File: src/rtl/pdm_pkg.sv
// Shared constants, width helpers and alarm state encoding for the PDM microphone receiver.
package pdm_pkg;

   localparam int HALF_PERIOD   = 40;
   localparam int DECIM         = 128;
   localparam int FRAME_SAMPLES = 16;
   localparam int HOLD_FRAMES   = 4;

   localparam int SAMPLE_W = $clog2(DECIM + 1);
   localparam int DEV_W    = 7;

   typedef enum logic [1:0] {
      QUIET = 2'd0,
      LOUD  = 2'd1,
      HOLD  = 2'd2
   } alarm_state_e;

   function automatic int cnt_w(input int n);
      return (n > 1) ? $clog2(n) : 1;
   endfunction

   function automatic int abs_diff(input int a, input int b);
      return (a >= b) ? (a - b) : (b - a);
   endfunction

endpackage

File: src/rtl/pdm_mic_rx_if.sv
// Microphone pins, threshold input and PCM/level/alarm outputs of the PDM receiver.
interface pdm_mic_rx_if #(
   parameter int SAMPLE_W = pdm_pkg::SAMPLE_W
);

   logic                      M_DATA;
   logic [pdm_pkg::DEV_W-1:0] thresh;
   logic                      M_CLK;
   logic                      M_LRSEL;
   logic [SAMPLE_W-1:0]       sample;
   logic                      sample_valid;
   logic [pdm_pkg::DEV_W-1:0] level;
   logic                      level_valid;
   logic                      sound_alarm;

   modport master (
      input  M_DATA, thresh,
      output M_CLK, M_LRSEL, sample, sample_valid, level, level_valid, sound_alarm
   );

   modport slave (
      output M_DATA, thresh,
      input  M_CLK, M_LRSEL, sample, sample_valid, level, level_valid, sound_alarm
   );

endinterface

File: src/rtl/pdm_clk_gen.sv
// Microphone clock divider; rise_stb_o marks the last clk_fpga cycle before each M_CLK rise.
module pdm_clk_gen #(
   parameter int HALF_PERIOD = pdm_pkg::HALF_PERIOD
) (
   input  logic clk_fpga,
   input  logic reset,
   output logic m_clk_o,
   output logic rise_stb_o
);
   import pdm_pkg::*;

   localparam int             DIV_W    = cnt_w(HALF_PERIOD);
   localparam logic [DIV_W-1:0] DIV_LAST = DIV_W'(HALF_PERIOD - 1);

   logic [DIV_W-1:0] div_cnt_q, div_cnt_d;
   logic             m_clk_q, m_clk_d;
   logic             terminal;

   assign terminal = (div_cnt_q == DIV_LAST);

   always_comb begin
      div_cnt_d = terminal ? '0 : div_cnt_q + 1'b1;
      m_clk_d   = terminal ? ~m_clk_q : m_clk_q;
   end

   // NOTE: clocked state uses <= so every flop samples pre-edge values regardless of block order.
   always_ff @(posedge clk_fpga) begin
      if (reset) begin
         div_cnt_q <= '0;
         m_clk_q   <= 1'b0;
      end else begin
         div_cnt_q <= div_cnt_d;
         m_clk_q   <= m_clk_d;
      end
   end

   assign m_clk_o    = m_clk_q;
   assign rise_stb_o = terminal & ~m_clk_q;

endmodule

File: src/rtl/pdm_mic_rx.sv
// PDM microphone receiver: boxcar decimation to PCM, per-frame peak deviation and a held
// loud-sound alarm with a programmable threshold.
module pdm_mic_rx #(
   parameter int HALF_PERIOD   = pdm_pkg::HALF_PERIOD,
   parameter int DECIM         = pdm_pkg::DECIM,
   parameter int FRAME_SAMPLES = pdm_pkg::FRAME_SAMPLES,
   parameter int HOLD_FRAMES   = pdm_pkg::HOLD_FRAMES
) (
   input logic          clk_fpga,
   input logic          reset,
   pdm_mic_rx_if.master bus
);
   import pdm_pkg::*;

   localparam int SMP_W  = $clog2(DECIM + 1);
   localparam int BIT_W  = cnt_w(DECIM);
   localparam int FRM_W  = cnt_w(FRAME_SAMPLES);
   localparam int HOLD_W = cnt_w(HOLD_FRAMES);

   logic m_clk, rise_stb;

   pdm_clk_gen #(.HALF_PERIOD(HALF_PERIOD)) u_clk_gen (
      .clk_fpga   (clk_fpga),
      .reset      (reset),
      .m_clk_o    (m_clk),
      .rise_stb_o (rise_stb)
   );

   logic sync1_q, sync2_q;

   // NOTE: synchronizer flops are left without reset; they only retime M_DATA and flush in two cycles.
   always_ff @(posedge clk_fpga) begin
      sync1_q <= bus.M_DATA;
      sync2_q <= sync1_q;
   end

   logic [BIT_W-1:0] bit_cnt_q, bit_cnt_d;
   logic [SMP_W-1:0] ones_acc_q, ones_acc_d;
   logic [SMP_W-1:0] sample_q, sample_d;
   logic             sample_valid_q, sample_valid_d;

   // NOTE: every _d gets a default first, so no path leaves one unassigned and no latch is inferred.
   always_comb begin
      bit_cnt_d      = bit_cnt_q;
      ones_acc_d     = ones_acc_q;
      sample_d       = sample_q;
      sample_valid_d = 1'b0;
      if (rise_stb) begin
         if (bit_cnt_q == BIT_W'(DECIM - 1)) begin
            sample_d       = ones_acc_q + SMP_W'(sync2_q);
            sample_valid_d = 1'b1;
            ones_acc_d     = '0;
            bit_cnt_d      = '0;
         end else begin
            ones_acc_d = ones_acc_q + SMP_W'(sync2_q);
            bit_cnt_d  = bit_cnt_q + 1'b1;
         end
      end
   end

   logic [DEV_W-1:0] dev, peak_max;
   logic [DEV_W-1:0] peak_q, peak_d;
   logic [FRM_W-1:0] samp_cnt_q, samp_cnt_d;
   logic [DEV_W-1:0] level_q, level_d;
   logic             level_valid_q, level_valid_d;

   assign dev      = DEV_W'(abs_diff(int'(sample_q), DECIM / 2));
   assign peak_max = (dev > peak_q) ? dev : peak_q;

   always_comb begin
      peak_d        = peak_q;
      samp_cnt_d    = samp_cnt_q;
      level_d       = level_q;
      level_valid_d = 1'b0;
      if (sample_valid_q) begin
         if (samp_cnt_q == FRM_W'(FRAME_SAMPLES - 1)) begin
            level_d       = peak_max;
            level_valid_d = 1'b1;
            peak_d        = '0;
            samp_cnt_d    = '0;
         end else begin
            peak_d     = peak_max;
            samp_cnt_d = samp_cnt_q + 1'b1;
         end
      end
   end

   always_ff @(posedge clk_fpga) begin
      if (reset) begin
         bit_cnt_q      <= '0;
         ones_acc_q     <= '0;
         sample_q       <= '0;
         sample_valid_q <= 1'b0;
         peak_q         <= '0;
         samp_cnt_q     <= '0;
         level_q        <= '0;
         level_valid_q  <= 1'b0;
      end else begin
         bit_cnt_q      <= bit_cnt_d;
         ones_acc_q     <= ones_acc_d;
         sample_q       <= sample_d;
         sample_valid_q <= sample_valid_d;
         peak_q         <= peak_d;
         samp_cnt_q     <= samp_cnt_d;
         level_q        <= level_d;
         level_valid_q  <= level_valid_d;
      end
   end

   alarm_state_e      state_q, state_d;
   logic [HOLD_W-1:0] hold_cnt_q, hold_cnt_d;
   logic              alarm_q, alarm_d;
   logic              loud;

   assign loud = (level_q >= bus.thresh);

   always_ff @(posedge clk_fpga) begin
      if (reset) begin
         state_q    <= QUIET;
         hold_cnt_q <= '0;
         alarm_q    <= 1'b0;
      end else begin
         state_q    <= state_d;
         hold_cnt_q <= hold_cnt_d;
         alarm_q    <= alarm_d;
      end
   end

   // A loud frame arriving during HOLD wins; the hold count is reloaded on the next exit from LOUD.
   always_comb begin
      state_d    = state_q;
      hold_cnt_d = hold_cnt_q;
      if (level_valid_q) begin
         case (state_q)
            QUIET: if (loud) state_d = LOUD;
            LOUD: begin
               if (!loud) begin
                  state_d    = HOLD;
                  hold_cnt_d = HOLD_W'(HOLD_FRAMES - 1);
               end
            end
            HOLD: begin
               if (loud)                  state_d    = LOUD;
               else if (hold_cnt_q == '0) state_d    = QUIET;
               else                       hold_cnt_d = hold_cnt_q - 1'b1;
            end
            default: state_d = QUIET;
         endcase
      end
   end

   always_comb begin
      alarm_d = (state_d != QUIET);
   end

   assign bus.M_CLK        = m_clk;
   assign bus.M_LRSEL      = 1'b0;
   assign bus.sample       = sample_q;
   assign bus.sample_valid = sample_valid_q;
   assign bus.level        = level_q;
   assign bus.level_valid  = level_valid_q;
   assign bus.sound_alarm  = alarm_q;

endmodule
File: src/flat_wrapper.sv
// flat-port wrapper written by rule: the top's interface ports become plain ports
module pdm_mic_rx_flat import pdm_pkg::*;
#(
   parameter int HALF_PERIOD   = pdm_pkg::HALF_PERIOD,
   parameter int DECIM         = pdm_pkg::DECIM,
   parameter int FRAME_SAMPLES = pdm_pkg::FRAME_SAMPLES,
   parameter int HOLD_FRAMES   = pdm_pkg::HOLD_FRAMES
)
  (clk_fpga, reset, bus_M_DATA, bus_thresh, bus_M_CLK, bus_M_LRSEL, bus_sample, bus_sample_valid, bus_level, bus_level_valid, bus_sound_alarm);
  pdm_mic_rx_if bus_i ();
  input logic clk_fpga;
  input logic reset;
  input wire logic [$bits(bus_i.M_DATA)-1:0] bus_M_DATA;
  input wire logic [$bits(bus_i.thresh)-1:0] bus_thresh;
  output wire logic [$bits(bus_i.M_CLK)-1:0] bus_M_CLK;
  output wire logic [$bits(bus_i.M_LRSEL)-1:0] bus_M_LRSEL;
  output wire logic [$bits(bus_i.sample)-1:0] bus_sample;
  output wire logic [$bits(bus_i.sample_valid)-1:0] bus_sample_valid;
  output wire logic [$bits(bus_i.level)-1:0] bus_level;
  output wire logic [$bits(bus_i.level_valid)-1:0] bus_level_valid;
  output wire logic [$bits(bus_i.sound_alarm)-1:0] bus_sound_alarm;
  assign bus_i.M_DATA = bus_M_DATA;
  assign bus_i.thresh = bus_thresh;
  assign bus_M_CLK = bus_i.M_CLK;
  assign bus_M_LRSEL = bus_i.M_LRSEL;
  assign bus_sample = bus_i.sample;
  assign bus_sample_valid = bus_i.sample_valid;
  assign bus_level = bus_i.level;
  assign bus_level_valid = bus_i.level_valid;
  assign bus_sound_alarm = bus_i.sound_alarm;
  pdm_mic_rx #(.HALF_PERIOD(HALF_PERIOD), .DECIM(DECIM), .FRAME_SAMPLES(FRAME_SAMPLES), .HOLD_FRAMES(HOLD_FRAMES)) u_core (.clk_fpga(clk_fpga), .reset(reset), .bus(bus_i));
endmodule
File: config.mk
export PLATFORM = asap7
export DESIGN_NAME = pdm_mic_rx_flat
export DESIGN_NICKNAME = d
export VERILOG_FILES = /design/src/rtl/pdm_pkg.sv /design/src/rtl/pdm_mic_rx_if.sv /design/src/rtl/pdm_clk_gen.sv /design/src/rtl/pdm_mic_rx.sv /design/src/flat_wrapper.sv
export SDC_FILE = /design/constraint.sdc
export NUM_CORES = 1
export LEC_CHECK = 0
export ABC_CLOCK_PERIOD_IN_PS = 520
export BUFFER_PORTS_ARGS = -buffer_cell BUFx2_ASAP7_75t_R
export CAP_MARGIN = 40
export CORE_MARGIN = 1.2
export CORE_UTILIZATION = 35
export CORNER = WC
export CTS_BUF_LIST = BUFx2_ASAP7_75t_R BUFx4_ASAP7_75t_R BUFx8_ASAP7_75t_R
export DETAILED_ROUTE_END_ITERATION = 10
export PLACE_DENSITY = 0.55
export RECOVER_POWER = 100
export SYNTH_ARGS = -nofsm -noshare
export SYNTH_HDL_FRONTEND = slang
export SYNTH_SLANG_ARGS = --single-unit
File: constraint.sdc
# times in ps, capacitances in fF
create_clock -name clk_fpga -period 520 [get_ports clk_fpga]
set_input_delay 104 -clock clk_fpga [delete_from_list [all_inputs] [get_ports clk_fpga]]
set_output_delay 104 -clock clk_fpga [all_outputs]
set_load 1 [all_outputs]
File: asap7_excerpts/config.mk
# From asap7/config.mk (excerpt)
# A value set with ?= is a default, which the design's own settings replace.
export DONT_USE_CELLS          = *x1p*_ASAP7* *xp*_ASAP7*
export DONT_USE_CELLS          += SDF* ICG*
export MIN_ROUTING_LAYER       ?= M2
export MIN_CLK_ROUTING_LAYER   ?= M4
export MAX_ROUTING_LAYER       ?= M7
File: asap7_excerpts/tech.lef
# From asap7/lef/asap7_tech_1x_201209.lef (excerpt)
LAYER M2
  TYPE ROUTING ;
  DIRECTION HORIZONTAL ;
  WIDTH 0.018 ;
  PITCH 0.045 0.036 ;
END M2
LAYER M3
  TYPE ROUTING ;
  DIRECTION VERTICAL ;
  PITCH 0.036 ;
  WIDTH 0.018 ;
END M3
LAYER M4
  TYPE ROUTING ;
  DIRECTION HORIZONTAL ;
  PITCH 0.048 ;
  WIDTH 0.024 ;
END M4
LAYER M5
  TYPE ROUTING ;
  DIRECTION VERTICAL ;
  PITCH 0.048 ;
  WIDTH 0.024 ;
END M5
LAYER M6
  TYPE ROUTING ;
  DIRECTION HORIZONTAL ;
  PITCH 0.064 ;
  WIDTH 0.032 ;
END M6
LAYER M7
  TYPE ROUTING ;
  DIRECTION VERTICAL ;
  PITCH 0.064 ;
  WIDTH 0.032 ;
  TYPE ROUTING ;
  DIRECTION VERTICAL ;
END M7
# From asap7/lef/asap7sc7p5t_28_R_1x_220121a.lef (excerpt)
SITE asap7sc7p5t
  CLASS CORE ;
  SIZE 0.054 BY 0.270 ;
END asap7sc7p5t
File: asap7_excerpts/setRC.tcl
# From asap7/setRC.tcl (excerpt)
# kohm/um and fF/um, for estimates until the routed wires are extracted.
set_layer_rc -layer M2 -resistance 4.62311E-02 -capacitance 1.84542E-01
set_layer_rc -layer M3 -resistance 3.63251E-02 -capacitance 1.53955E-01
set_layer_rc -layer M4 -resistance 2.03083E-02 -capacitance 1.89434E-01
set_layer_rc -layer M5 -resistance 1.93005E-02 -capacitance 1.71593E-01
set_layer_rc -layer M6 -resistance 1.18619E-02 -capacitance 1.76146E-01
set_layer_rc -layer M7 -resistance 1.25311E-02 -capacitance 1.47030E-01
set_wire_rc -signal -resistance 3.23151E-02 -capacitance 1.73323E-01
set_wire_rc -clock -resistance 5.13971E-02 -capacitance 1.44549E-01
File: asap7_excerpts/cells.lib
/* Excerpt of the cell library that the flow read, with its values unchanged. It holds, for a
   selection of cell families, the type with the most total area after synthesis of run 1. It also
   covers part of the worst setup path after synthesis of run 1. Delay tables are given for some
   arcs of that path. Where several tables fit an arc's edges, the slowest sets its delay; tables
   that set no delay on this path are left out. Units and nominal conditions, the same in each file,
   are given once. Other cells, attributes and tables are omitted. */
/* asap7/lib/NLDM/asap7sc7p5t_INVBUF_RVT_SS_nldm_220122.lib.gz */
library (asap7sc7p5t_INVBUF_RVT_SS_nldm_211120) {
  delay_model : table_lookup;
  capacitive_load_unit (1,ff);
  leakage_power_unit : "1pW";
  time_unit : "1ps";
  voltage_unit : "1V";
  nom_temperature : 100;
  nom_voltage : 0.63;
  operating_conditions (PVT_0P63V_100C) {
    process : 1;
    temperature : 100;
    voltage : 0.63;
  }
  cell (INVx1_ASAP7_75t_R) {
    area : 0.04374;
    leakage_power () {
      value : 707.158;
    }
    pin (Y) {
      direction : output;
      function : "!A";
    }
    pin (A) {
      direction : input;
      capacitance : 0.578766;
      rise_capacitance : 0.578766;
      fall_capacitance : 0.578112;
    }
  }
}
/* asap7/lib/NLDM/asap7sc7p5t_OA_RVT_SS_nldm_211120.lib.gz */
library (asap7sc7p5t_OA_RVT_SS_nldm_211120) {
  lu_table_template (delay_template_7x7_x1) {
    variable_1 : input_net_transition;
    variable_2 : total_output_net_capacitance;
  }
  cell (OAI21x1_ASAP7_75t_R) {
    area : 0.11664;
    pin (Y) {
      direction : output;
      function : "(!A1 * !A2) + (!B)";
      timing () {
        related_pin : "B";
        timing_sense : negative_unate;
        timing_type : combinational;
        when : "(!A1 * A2)";
        cell_rise (delay_template_7x7_x1) {
          index_1 ("5, 10, 20, 40, 80, 160, 320");
          index_2 ("0.72, 1.44, 2.88, 5.76, 11.52, 23.04, 46.08");
          values ( \
            "8.19309, 10.6471, 15.4318, 24.8415, 43.4322, 80.3532, 154.138", \
            "10.0021, 12.4443, 17.2734, 26.6699, 45.2691, 82.1106, 155.905", \
            "13.127, 16.0985, 20.9088, 30.3401, 48.9148, 85.7386, 159.617", \
            "17.3281, 21.4782, 27.9025, 37.7898, 56.5249, 93.3597, 166.807", \
            "22.5273, 28.4069, 37.5461, 51.2348, 71.7405, 108.416, 181.954", \
            "29.4795, 37.3772, 49.853, 68.9782, 97.3954, 139.059, 212.137", \
            "37.8437, 48.1842, 65.2948, 91.8773, 131.752, 189.849, 273.82" \
          );
        }
      }
    }
    pin (A1) {
      direction : input;
      capacitance : 1.02824;
      rise_capacitance : 1.02824;
      fall_capacitance : 1.01848;
    }
    pin (A2) {
      direction : input;
      capacitance : 0.874367;
      rise_capacitance : 0.874367;
      fall_capacitance : 0.872499;
    }
    pin (B) {
      direction : input;
      capacitance : 1.16756;
      rise_capacitance : 1.16664;
      fall_capacitance : 1.16756;
    }
  }
}
/* asap7/lib/NLDM/asap7sc7p5t_SEQ_RVT_SS_nldm_220123.lib */
library (asap7sc7p5t_SEQ_RVT_SS_nldm_220123) {
  cell (DFFHQNx1_ASAP7_75t_R) {
    area : 0.2916;
    leakage_power () {
      value : 3148.24;
    }
    pin (QN) {
      direction : output;
      function : "IQN";
    }
    pin (CLK) {
      direction : input;
      capacitance : 0.446638;
      rise_capacitance : 0.446567;
      fall_capacitance : 0.446638;
    }
    pin (D) {
      direction : input;
      capacitance : 0.524726;
      rise_capacitance : 0.524726;
      fall_capacitance : 0.518657;
    }
    ff (IQN,IQNN) {
      clocked_on : "CLK";
      next_state : "!D";
    }
  }
}
/* asap7/lib/NLDM/asap7sc7p5t_SIMPLE_RVT_SS_nldm_211120.lib.gz */
library (asap7sc7p5t_SIMPLE_RVT_SS_nldm_211120) {
  lu_table_template (delay_template_7x7_x1) {
    variable_1 : input_net_transition;
    variable_2 : total_output_net_capacitance;
  }
  cell (NAND2x1_ASAP7_75t_R) {
    area : 0.08748;
    leakage_power () {
      value : 1019.9;
    }
    pin (Y) {
      direction : output;
      function : "(!A) + (!B)";
      timing () {
        related_pin : "B";
        timing_sense : negative_unate;
        timing_type : combinational;
        cell_fall (delay_template_7x7_x1) {
          index_1 ("5, 10, 20, 40, 80, 160, 320");
          index_2 ("0.72, 1.44, 2.88, 5.76, 11.52, 23.04, 46.08");
          values ( \
            "9.04854, 12.295, 18.7377, 31.3295, 56.5121, 106.926, 207.685", \
            "10.6959, 13.9157, 20.2713, 32.9274, 58.1465, 108.504, 209.284", \
            "13.6523, 17.3212, 23.6727, 36.3268, 61.5266, 111.892, 212.49", \
            "17.6222, 22.6604, 30.5918, 43.5317, 68.4885, 118.522, 219.377", \
            "22.5577, 29.4689, 40.4363, 56.6554, 82.4762, 132.469, 232.882", \
            "28.3729, 38.0318, 53.0942, 75.6394, 108.877, 159.779, 261.03", \
            "34.65, 47.8183, 68.7592, 99.8869, 144.873, 213.552, 318.866" \
          );
        }
      }
    }
    pin (A) {
      direction : input;
      capacitance : 0.924899;
      rise_capacitance : 0.924899;
      fall_capacitance : 0.89242;
    }
    pin (B) {
      direction : input;
      capacitance : 0.924444;
      rise_capacitance : 0.924352;
      fall_capacitance : 0.924444;
    }
  }
  cell (OR3x1_ASAP7_75t_R) {
    area : 0.08748;
    leakage_power () {
      value : 1201.74;
    }
    pin (Y) {
      direction : output;
      function : "(A) + (B) + (C)";
      timing () {
        related_pin : "A";
        timing_sense : positive_unate;
        timing_type : combinational;
        cell_fall (delay_template_7x7_x1) {
          index_1 ("5, 10, 20, 40, 80, 160, 320");
          index_2 ("0.72, 1.44, 2.88, 5.76, 11.52, 23.04, 46.08");
          values ( \
            "40.2782, 45.7847, 54.8203, 70.3233, 98.9317, 154.837, 266.233", \
            "41.0128, 46.5391, 55.5728, 71.062, 99.6926, 155.596, 266.997", \
            "43.2267, 48.7517, 57.772, 73.2835, 101.901, 157.831, 269.216", \
            "48.7704, 54.2611, 63.2867, 78.7947, 107.433, 163.352, 274.741", \
            "58.1873, 64.1409, 73.3708, 89.0467, 117.685, 173.83, 285.179", \
            "71.2779, 77.2032, 86.6937, 102.781, 132.016, 187.896, 299.295", \
            "89.822, 96.1613, 106.068, 122.492, 151.865, 208.502, 320.693" \
          );
        }
      }
    }
    pin (A) {
      direction : input;
      capacitance : 0.549179;
      rise_capacitance : 0.549179;
      fall_capacitance : 0.548439;
    }
    pin (B) {
      direction : input;
      capacitance : 0.510903;
      rise_capacitance : 0.504309;
      fall_capacitance : 0.510903;
    }
    pin (C) {
      direction : input;
      capacitance : 0.511424;
      rise_capacitance : 0.50249;
      fall_capacitance : 0.511424;
    }
  }
  cell (XNOR2x2_ASAP7_75t_R) {
    area : 0.16038;
    leakage_power () {
      value : 3279.96;
    }
    pin (Y) {
      direction : output;
      function : "(A * B) + (!A * !B)";
    }
    pin (A) {
      direction : input;
      capacitance : 0.902191;
      rise_capacitance : 0.901377;
      fall_capacitance : 0.902191;
    }
    pin (B) {
      direction : input;
      capacitance : 0.858791;
      rise_capacitance : 0.858791;
      fall_capacitance : 0.773648;
    }
  }
}
The excerpt's cells in the synthesized netlist of run 1

Cells by type:

| library cell     | count | total area (um^2) |
|---|---|---|
| DFFHQNx1         | 57    | 16.621 |
| OR3x1            | 36    | 3.149 |
| NAND2x1          | 23    | 2.012 |
| INVx1            | 44    | 1.925 |
| XNOR2x2          | 12    | 1.925 |
| OAI21x1          | 12    | 1.400 |
| other types (32) | 184   | 20.033 |
| all cells        | 368   | 47.064 |

Cell delays on the worst setup path before layout of run 1

Ideal clock, no wire load.

Kind: register -> register
Launch clock arrival: 0.0 ps

Arcs:

| library cell | pins      | edges        | slew at the input (ps) | fanout | load capacitance (fF) | arc delay (ps) | arrival at the output (ps) |
|---|---|---|---|---|---|---|---|
| DFFHQNx1     | CLK to QN | rise to fall | 0.0                    | 4      | 2.81                  | 87.9           | 87.9 |
| OR3x1        | B to Y    | fall to fall | 54.3                   | 6      | 4.14                  | 74.2           | 162.1 |
| INVx1        | A to Y    | fall to rise | 52.1                   | 1      | 0.53                  | 20.2           | 182.2 |
| AND4x1       | D to Y    | rise to rise | 23.7                   | 4      | 2.92                  | 64.8           | 247.0 |
| NAND2x1      | B to Y    | rise to fall | 54.0                   | 9      | 5.00                  | 44.4           | 291.5 |
| OR2x2        | A to Y    | fall to fall | 57.4                   | 3      | 1.91                  | 49.4           | 340.9 |
| OR5x1        | E to Y    | fall to fall | 20.8                   | 1      | 0.51                  | 71.7           | 412.6 |
| BUFx2        | A to Y    | fall to fall | 24.0                   | 5      | 4.21                  | 42.7           | 455.3 |
| OR3x1        | A to Y    | fall to fall | 28.2                   | 1      | 1.17                  | 48.9           | 504.2 |
| OAI21x1      | B to Y    | fall to rise | 23.4                   | 1      | 0.52                  | 13.0           | 517.2 |

Arrival: 517.2 ps
Data required time: 490.2 ps
Slack: -27.0 ps

==> flow_summary.toml, run 1 <==
[power]
vdd_drop_max_mv = 1.22
switchingPower_w = 0.0000416
p_int_w = 0.000142
switching_share = 0.225
pwr-share-clk = 0.407
pwr_density_cell_nw_per_um2 = 3470
leakage_nw = 744
combPwrFrac = 0.034
pwr-share-seq = 0.559

[synth]
synth_comb_area_leader = "simple AND/OR/NAND/NOR gates"
yosysWarnings = 1
synth_seq_cells = 57
synthDistinctLibCells = 38
async_flop_share = 0
seq_area_frac_synth = 0.353
synth-compound-area-share = 0.192
synthAdderAreaFrac = 0.00836
syn_nets = 378
synthSimpleGateAreaFrac = 0.296
synth_area_um2 = 47.1
synth_xor_area_frac = 0.0613
syn_avg_cell_area_um2 = 0.128
netlist_instances = 368
synthFlopType = "DFFHQNx1"

[floorplanning]
io_pins = 30
core-area_um2 = 130
die_x_um = 14.0
start_util = 0.361
die_y_um = 14.0
dieArea_um2 = 196
rows = 42

[layout]
drive_above_1_share = 0.358
stdcell_count = 500
insertedDiodeCount = 0
fin_util = 0.407
areaGrowthSynthToFinish_pct = 12.9
layout_common_cells = "DFFHQNx1, BUFx2, INVx1"
final_common_cell = "DFFHQNx1"
nets = 421

[sta]
rsz0062_at_grt = "true"
maxSlewHeadroom = 0.513
hold_violations = 0
setup_violations = 0
hold_ws_ps = 15.4
fin_skew_ps = 5.34
fin_crit_ps = 517
post-route-period-util = 0.995
drv_slew = 0
tightest_slew_ps = 156
fmax_mhz = 1930

[grt]
grt_overflow = 0
grt_start_max_net_pins = 29
grt_pass1_vias = 2973
grt_pass1_wl_um = 1330
grt_usage = 0.0521

[clocking]
cts_max_level = 3
clk_latency_ps = 89
cts_tree = "done"
clk_path_buf_depth = 2
clockRootBuffer = "BUFx4"
cts_inserted_buffers = 9
cts_sinks = 57
cts_hold_buf = 0
cts.clk_slew.worst_paths_ps = 30

[placed_design]
port_buffers = 28
hpwl_um = 609
gp_congestion = 0.538
post-place-cells = 482

[setup_path]
rrSetupSlack_ps = 3
path_buf_inv = 0
critPathMaxStageDelay_ps = 105
worst_path_max_delay_cell = "DFFHQNx1"
r2r_start = "u_core.bus.sample[1]$_SDFFE_PP0P_"
cp_max_fo = 7
cp_top_family = "simple AND/OR/NAND/NOR gates"
timing.rr.end = "u_core.bus.level[0]$_SDFFE_PP0P_"
critPathCaptureType = "flop"
setup.worst_path.class = "flop to flop"
ff2ff_path_depth = 8
startpoint_type = "flop"
cp_cell_sequence = "AND5x2, OR4x1, NAND3x1, AO221x2, AOI211x1, AO21x2, OR4x1, NAND3x1"
startpoint = "u_core.bus.sample[1]$_SDFFE_PP0P_"
critPathArrivalTime_ps = 584
cp.required_ps = 586

[worst_hold_path]
hold-path-endpoint = "u_core.sync1_q$_DFF_P_"
hold_class = "input pin to flop"
whs_path_depth = 1
min_from = "bus_M_DATA"

[run]
cap_violations = 0

[status]
status = "complete, no violations"

[routing]
wirelength_m2_um = 345
ant_nets = 0
wl_um = 792
m4WireLength_um = 38
top_layer = "M5"
drc = 0
wl_m3_um = 391
drt-initial-drc-count = 57
routedWlPerCell_um = 1.58
firstDrtPassIters = 3
num_vias = 3105
viasPerCell = 6.21
## worst register-to-register path, delay by kind of cell, from the launching register on
family	cells	stage delay, ps
compound gates	3	146
simple gates	5	244
flops	1	105
## metal layers
layer,global-route usage,vias up
M7,0,-
M6,0,0
M5,0.0152,0
M4,0.0186,23
M2,0.115,1656
M3,0.105,76
M1,-,1350
## power groups by stage
| stage | logic (W) | clock network, W | registers, W |
|---|---|---|---|
| finish | 0.00000624 | 0.0000751 | 0.000103 |
| global route | 0.00000660 | 0.0000804 | 0.000103 |
| CTS | 0.00000606 | 0.0000772 | 0.000103 |
| detailed placement | 0.00000605 | 0 | 0.000107 |
| global placement | 0.00000600 | 0 | 0.000107 |
| floorplan | 0.00000473 | 0 | 0.000107 |
## Yosys cell counts (all sizes together), types with 6 or more instances
master,number,area share
AND2,18,0.033
AND3,19,0.035
AO21,16,0.030
AO32,7,0.017
AOI21,9,0.022
BUF,24,0.047
DFFHQN,57,0.35
INV,44,0.041
NAND2,24,0.046
NAND3,6,0.020
NOR2,11,0.020
OA21,16,0.035
OAI21,12,0.030
OAI22,7,0.022
OR3,37,0.069
OR4,11,0.024
XNOR2,12,0.041
XOR2,6,0.020
## repair_timing
action	CTS	global route
pin swaps	1	6
setup endpoints to repair	7	13
setup buffers	1	1
resized for setup	0	1
gates cloned	0	0
hold endpoints to repair	0	0
## registers in the layout (all words and copies together) (netlist names)
name	flops
u_core.bit_cnt_q	7
u_core.bus.level	7
u_core.bus.level_valid	1
u_core.bus.sample	8
u_core.bus.sample_valid	1
u_core.bus.sound_alarm	1
u_core.hold_cnt_q	2
u_core.ones_acc_q	8
u_core.peak_q	7
u_core.samp_cnt_q	4
u_core.state_q	2
u_core.sync1_q	1
u_core.sync2_q	1
u_core.u_clk_gen.div_cnt_q	6
u_core.u_clk_gen.m_clk_o	1
## logic make-up after synthesis
| logic type | count (synthesis) |
|---|---|
| and+or+nand+nor | 142 |
| xor gates and xnor gates | 18 |
| other | 1 |
| AOI/OAI and AO/OA | 79 |
| adders and majority gates | 3 |
| DFF | 57 |
| buffers and inverters | 68 |
## worst max-delay path by stage
stage | end | slack [ps] | cells after the start
after floorplan | u_core.peak_q[1]$_SDFFE_PP0P_ | -9 | 10
after global placement | u_core.bus.level[0]$_SDFFE_PP0P_ | 4 | 8
after detailed placement | u_core.bus.level[0]$_SDFFE_PP0P_ | -6 | 8
after CTS | u_core.bus.level[0]$_SDFFE_PP0P_ | 0.2 | 8
after global routing | u_core.peak_q[4]$_SDFFE_PP0P_ | -10 | 8
final | u_core.bus.level[0]$_SDFFE_PP0P_ | 3 | 8
## cell type report
cell class	instances	area, um2
flip-flops and latches	57	16.6
well taps	84	2.45
clock inverters	5	0.350
multi-input cells	242	26.3
clock buffers	11	1.27
repair buffers	56	4.16
fillers	670	77.3
inverters	44	1.92
tie cells	1	0.0437
## through the flow
step	cell area [um2]	TNS [ps]	power, W	setup WS (ps)
CTS	53.0	0	0.000187	0.219
detailed placement	51.3	-28.6	0.000113	-6.05
global placement	51.3	0	0.000113	4.39
finish	53.1	0	0.000185	2.52
global route	53.1	-56.5	0.000190	-9.56
floorplan	47.2	-63.7	0.000112	-9.44
Note: power is estimated with default switching activity, not from simulation.
==> run 2, diff against run 1 <==
- CELL_PAD_IN_SITES_DETAIL_PLACEMENT: not set -> 1
- CELL_PAD_IN_SITES_GLOBAL_PLACEMENT: not set -> 2
- PLACE_DENSITY: 0.55 -> 0.76
==> run 2 against run 1 <==
- routed wire length up 6.2%
- utilization up 0.55 points
- via count up 3.4%
- first-iteration DRC count down 3.5%
- combinational power down 0.6%
- count of clock-buffer cells in the layout up 4
- global-route usage up 0.29 points
- critical endpoint is now u_core.peak_q[1]$_SDFFE_PP0P_
- largest cell class unchanged
==> flow_summary.toml, run 2 (synthesized netlist as in run 1, its figures left out) <==
[status]
status = "complete, no violations"

[routing]
viasPerCell = 6.36
drt-initial-drc-count = 55
top_layer = "M5"
routedWlPerCell_um = 1.67
m4WireLength_um = 32
firstDrtPassIters = 2
wl_m3_um = 423
drc = 0
wl_um = 841
ant_nets = 0
num_vias = 3211
wirelength_m2_um = 356

[floorplanning]
die_y_um = 14.0
io_pins = 30
start_util = 0.361
core-area_um2 = 130
rows = 42
die_x_um = 14.0
dieArea_um2 = 196

[setup_path]
cp.required_ps = 588
worst_path_max_delay_cell = "DFFHQNx1"
rrSetupSlack_ps = 0.1
startpoint = "u_core.bus.sample[1]$_SDFFE_PP0P_"
critPathArrivalTime_ps = 588
startpoint_type = "flop"
r2r_start = "u_core.bus.sample[1]$_SDFFE_PP0P_"
critPathCaptureType = "flop"
cp_max_fo = 7
ff2ff_path_depth = 9
setup.worst_path.class = "flop to flop"
cp_common_cell = "AND5x2"
timing.rr.end = "u_core.peak_q[1]$_SDFFE_PP0P_"
cp_cell_sequence = "BUFx3, AND3x1, OR3x2, NAND3x1, AND5x2, AND5x2, AO21x2, AO22x2, AO32x1"
endpoint = "u_core.peak_q[1]$_SDFFE_PP0P_"
critPathMaxStageDelay_ps = 92

[layout]
insertedDiodeCount = 0
layout_common_cells = "DFFHQNx1, BUFx2, INVx1"
finalInstanceArea_um2 = 53.9
nets = 426
fillers = 847
areaGrowthSynthToFinish_pct = 14.4
drive_above_1_share = 0.361
final_common_cell = "DFFHQNx1"

[sta]
post-route-period-util = 1.00
drv_slew = 0
fin_skew_ps = 5.43
fin_crit_ps = 520
maxSlewHeadroom = 0.662
hold_ws_ps = 15.5
hold_violations = 0
fmax_mhz = 1920
setup_ws_ps = 0.104
rsz0062_at_grt = "true"
tightest_slew_ps = 108
setup_violations = 0

[placed_design]
gp_congestion = 0.555
place_area_um2 = 51.4
port_buffers = 28
hpwl_um = 655
place_ws_ps = -11.7

[clocking]
clk_latency_ps = 89
cts_tree = "done"
cts_hold_buf = 0
cts_max_level = 3
clk_path_buf_depth = 2
cts_sinks = 57
cts_inserted_buffers = 9
cts.clk_slew.worst_paths_ps = 29
clockRootBuffer = "BUFx4"

[grt]
grt_pass1_vias = 3164
grt_pass1_wl_um = 1380
grt_overflow = 0
grt_usage = 0.0550
grt_start_max_net_pins = 29

[power]
combPwrFrac = 0.031
leakage_nw = 763
pwr_density_cell_nw_per_um2 = 3660
switchingPower_w = 0.0000396
vdd_drop_max_mv = 1.48
power.total_w = 0.000197
pwr-share-seq = 0.525
switching_share = 0.201
pwr-share-clk = 0.444
p_int_w = 0.000157

[run]
cap_violations = 0

[worst_hold_path]
hold_class = "input pin to flop"
whs_path_depth = 1
-- run 2: power groups by stage --
| stage | Combinational [W] | Clock [W] | Sequential [W] |
|---|---|---|---|
| final | 0.00000620 | 0.0000874 | 0.000103 |
| after global routing | 0.00000657 | 0.0000936 | 0.000103 |
| after CTS | 0.00000615 | 0.0000897 | 0.000103 |
| after detailed placement | 0.00000612 | 0 | 0.000107 |
| after global placement | 0.00000609 | 0 | 0.000107 |
| after floorplan | 0.00000473 | 0 | 0.000107 |
-- run 2: how the worst min path moves through the flow --
stage | startpoint | endpoint | slack, ps
after global routing | bus_M_DATA | u_core.sync1_q$_DFF_P_ | 6
after CTS | bus_M_DATA | u_core.sync1_q$_DFF_P_ | 11
after global placement | u_core.sync1_q$_DFF_P_ | u_core.sync2_q$_DFF_P_ | 63
after detailed placement | u_core.sync1_q$_DFF_P_ | u_core.sync2_q$_DFF_P_ | 64
final | bus_M_DATA | u_core.sync1_q$_DFF_P_ | 16
after floorplan | u_core.sync1_q$_DFF_P_ | u_core.sync2_q$_DFF_P_ | 63
-- run 2: layout make-up --
type                    instances  area (um2)  share of cell area
clock buffers                  15        1.87              0.0347
inverters                      44        1.92              0.0357
well taps                      84        2.45              0.0455
repair buffers                 61        4.62              0.0858
tie cells                       1      0.0437            0.000812
clock inverters                 1      0.0729             0.00135
flip-flops and latches         57        16.6               0.309
multi-input cells             242        26.3               0.488
-- run 2: metal layers --
| layer | GRT usage | vias up |
|---|---|---|
| M1 | - | 1360 |
| M2 | 0.114 | 1739 |
| M3 | 0.113 | 89 |
| M4 | 0.0156 | 23 |
| M5 | 0.0254 | 0 |
| M6 | 0 | 0 |
| M7 | 0 | - |
-- run 2: worst max-delay path: cells and delay by family (launching register included) --
family          cells  cell delay [ps]
buf+inv             1               40
simple gates        5              241
compound gates      3              126
flops               1               92
-- run 2: timing repair --
action	CTS	global route
pin swaps	10	5
setup buffers	5	1
setup endpoints to repair	7	18
resized for setup	0	1
-- run 2: stage by stage --
step	setup TNS, ps	cells	utilization
after global placement	-4.34	483	0.394
after detailed placement	-65.3	483	0.394
after floorplan	-63.7	368	-
after global routing	-178	505	0.413
after CTS	-3.34	504	0.413
final	0	505	0.413
==> run 3, diff against run 2 <==
- RECOVER_POWER: 100 -> 50
==> run 3 against run 2 <==
- clock power barely moved
- cell count did not move
- combinational power is 2% higher
- worst hold slack unchanged
- sequential cell count did not move
- non-clock buffer count stayed put
- die area is the same
- register-to-register slack about the same
- global-route usage unchanged
- clock skew is the same
- fmax is the same
- critical path depth stayed put
- critical path type unchanged
- largest power group unchanged
==> flow_summary.toml, run 3 (synthesized netlist as in run 1, its figures left out) <==
[floorplanning]
start_util = 0.361
die_x_um = 14.0
die_y_um = 14.0
io_pins = 30
rows = 42
dieArea_um2 = 196
core-area_um2 = 130

[grt]
grt_start_max_net_pins = 29
grt_overflow = 0
grt_pass1_vias = 3164
grt_pass1_wl_um = 1380
grt_usage = 0.0550

[sta]
fin_crit_ps = 520
hold_ws_ps = 15.5
fmax_mhz = 1920
rsz0062_at_grt = "true"
maxSlewHeadroom = 0.662
hold_violations = 0
setup_violations = 0
post-route-period-util = 1.00
fin_skew_ps = 5.43
tightest_slew_ps = 108
drv_slew = 0

[layout]
insertedDiodeCount = 0
finalInstanceArea_um2 = 53.9
multi_input_area_um2 = 26.3
regArea_um2 = 16.6
drive_above_1_share = 0.361
areaGrowthSynthToFinish_pct = 14.6
fin_util = 0.413
layout_common_cells = "DFFHQNx1, BUFx2, INVx1"
nets = 426
final_common_cell = "DFFHQNx1"
fillers = 846

[power]
pwr_density_cell_nw_per_um2 = 3650
power.total_w = 0.000197
vdd_drop_max_mv = 1.48
leakage_nw = 764

[placed_design]
hpwl_um = 655
port_buffers = 28
gp_congestion = 0.555
place_area_um2 = 51.4

[clocking]
cts_tree = "done"
clk_path_buf_depth = 2
clockRootBuffer = "BUFx4"
cts_hold_buf = 0
cts_inserted_buffers = 9
cts.clk_slew.worst_paths_ps = 29
cts_max_level = 3
clk_latency_ps = 89
cts_sinks = 57

[routing]
top_layer = "M5"
drt-initial-drc-count = 55
wl_m3_um = 423
num_vias = 3211
m4WireLength_um = 32
wirelength_m2_um = 356
routedWlPerCell_um = 1.67
firstDrtPassIters = 2
wl_um = 841
viasPerCell = 6.36
ant_nets = 0
drc = 0

[setup_path]
cp.required_ps = 588
startpoint_type = "flop"
critPathCaptureType = "flop"
setup.worst_path.class = "flop to flop"
critPathArrivalTime_ps = 588
cp_max_fo = 7

[worst_hold_path]
hold_class = "input pin to flop"

[status]
status = "complete, no violations"

[run]
cap_violations = 0
-- run 3: changes by cell type in the layout (fill, tap and decap cells not counted) --
cell,change
BUFx6f,+1
BUFx3,-1
-- run 3: final cells by class --
type,instances,share of cell area
clock inverter,1,0.00135
tie,1,0.000811
tap,84,0.0454
multi-input combinational,242,0.487
sequential,57,0.308
inverter,44,0.0357
timing repair buffer,61,0.0868
clock buffer,15,0.0346
-- run 3: per-stage QoR --
step / setup slack (ps) / TNS [ps] / std cells
after floorplan: -9.44 / -63.7 / 368
after global placement: -4.34 / -4.34 / 483
after detailed placement: -11.7 / -65.3 / 483
after CTS: -3.34 / -3.34 / 504
after global routing: -16.9 / -178 / 505
final: 0.104 / 0 / 505
-- run 3: where the power goes --
part	switching [W]	internal (W)	leakage [nW]	total, W
registers	0.000000611	0.000103	145	0.000103
clock network	0.0000360	0.0000514	33.4	0.0000874
logic	0.00000301	0.00000271	586	0.00000631
-- run 3: path summary, 6_finish.rpt --
kind	to	slack, ps	startpoint	cells after the start
worst max-delay path	u_core.peak_q[1]$_SDFFE_PP0P_	0.1	u_core.bus.sample[1]$_SDFFE_PP0P_	9
worst min-delay path	u_core.sync1_q$_DFF_P_	16	bus_M_DATA	1
worst max register to register	u_core.peak_q[1]$_SDFFE_PP0P_	0.1	u_core.bus.sample[1]$_SDFFE_PP0P_	9
worst min register to register	u_core.sync2_q$_DFF_P_	64	u_core.sync1_q$_DFF_P_	1
-- run 3: metal layers --
metal	vias up	track usage
M1	1360	-
M2	1739	0.114
M3	89	0.113
M4	23	0.0156
M5	0	0.0254
M6	0	0
M7	-	0
-- run 3: what timing repair did --
item | CTS | global route
setup buffers | 5 | 1
pin swaps | 10 | 5
setup endpoints to repair | 7 | 18
gates resized for setup | 0 | 1
endpoints found under the hold margin | 0 | 0
-- run 3: critical path: stages, from the launching register on --
cell and delay, ps:
DFFHQNx1 92, BUFx3 40, AND3x1 30, OR3x2 61
NAND3x1 33, AND5x2 63, AND5x2 53, AO21x2 39
AO22x2 45, AO32x1 42
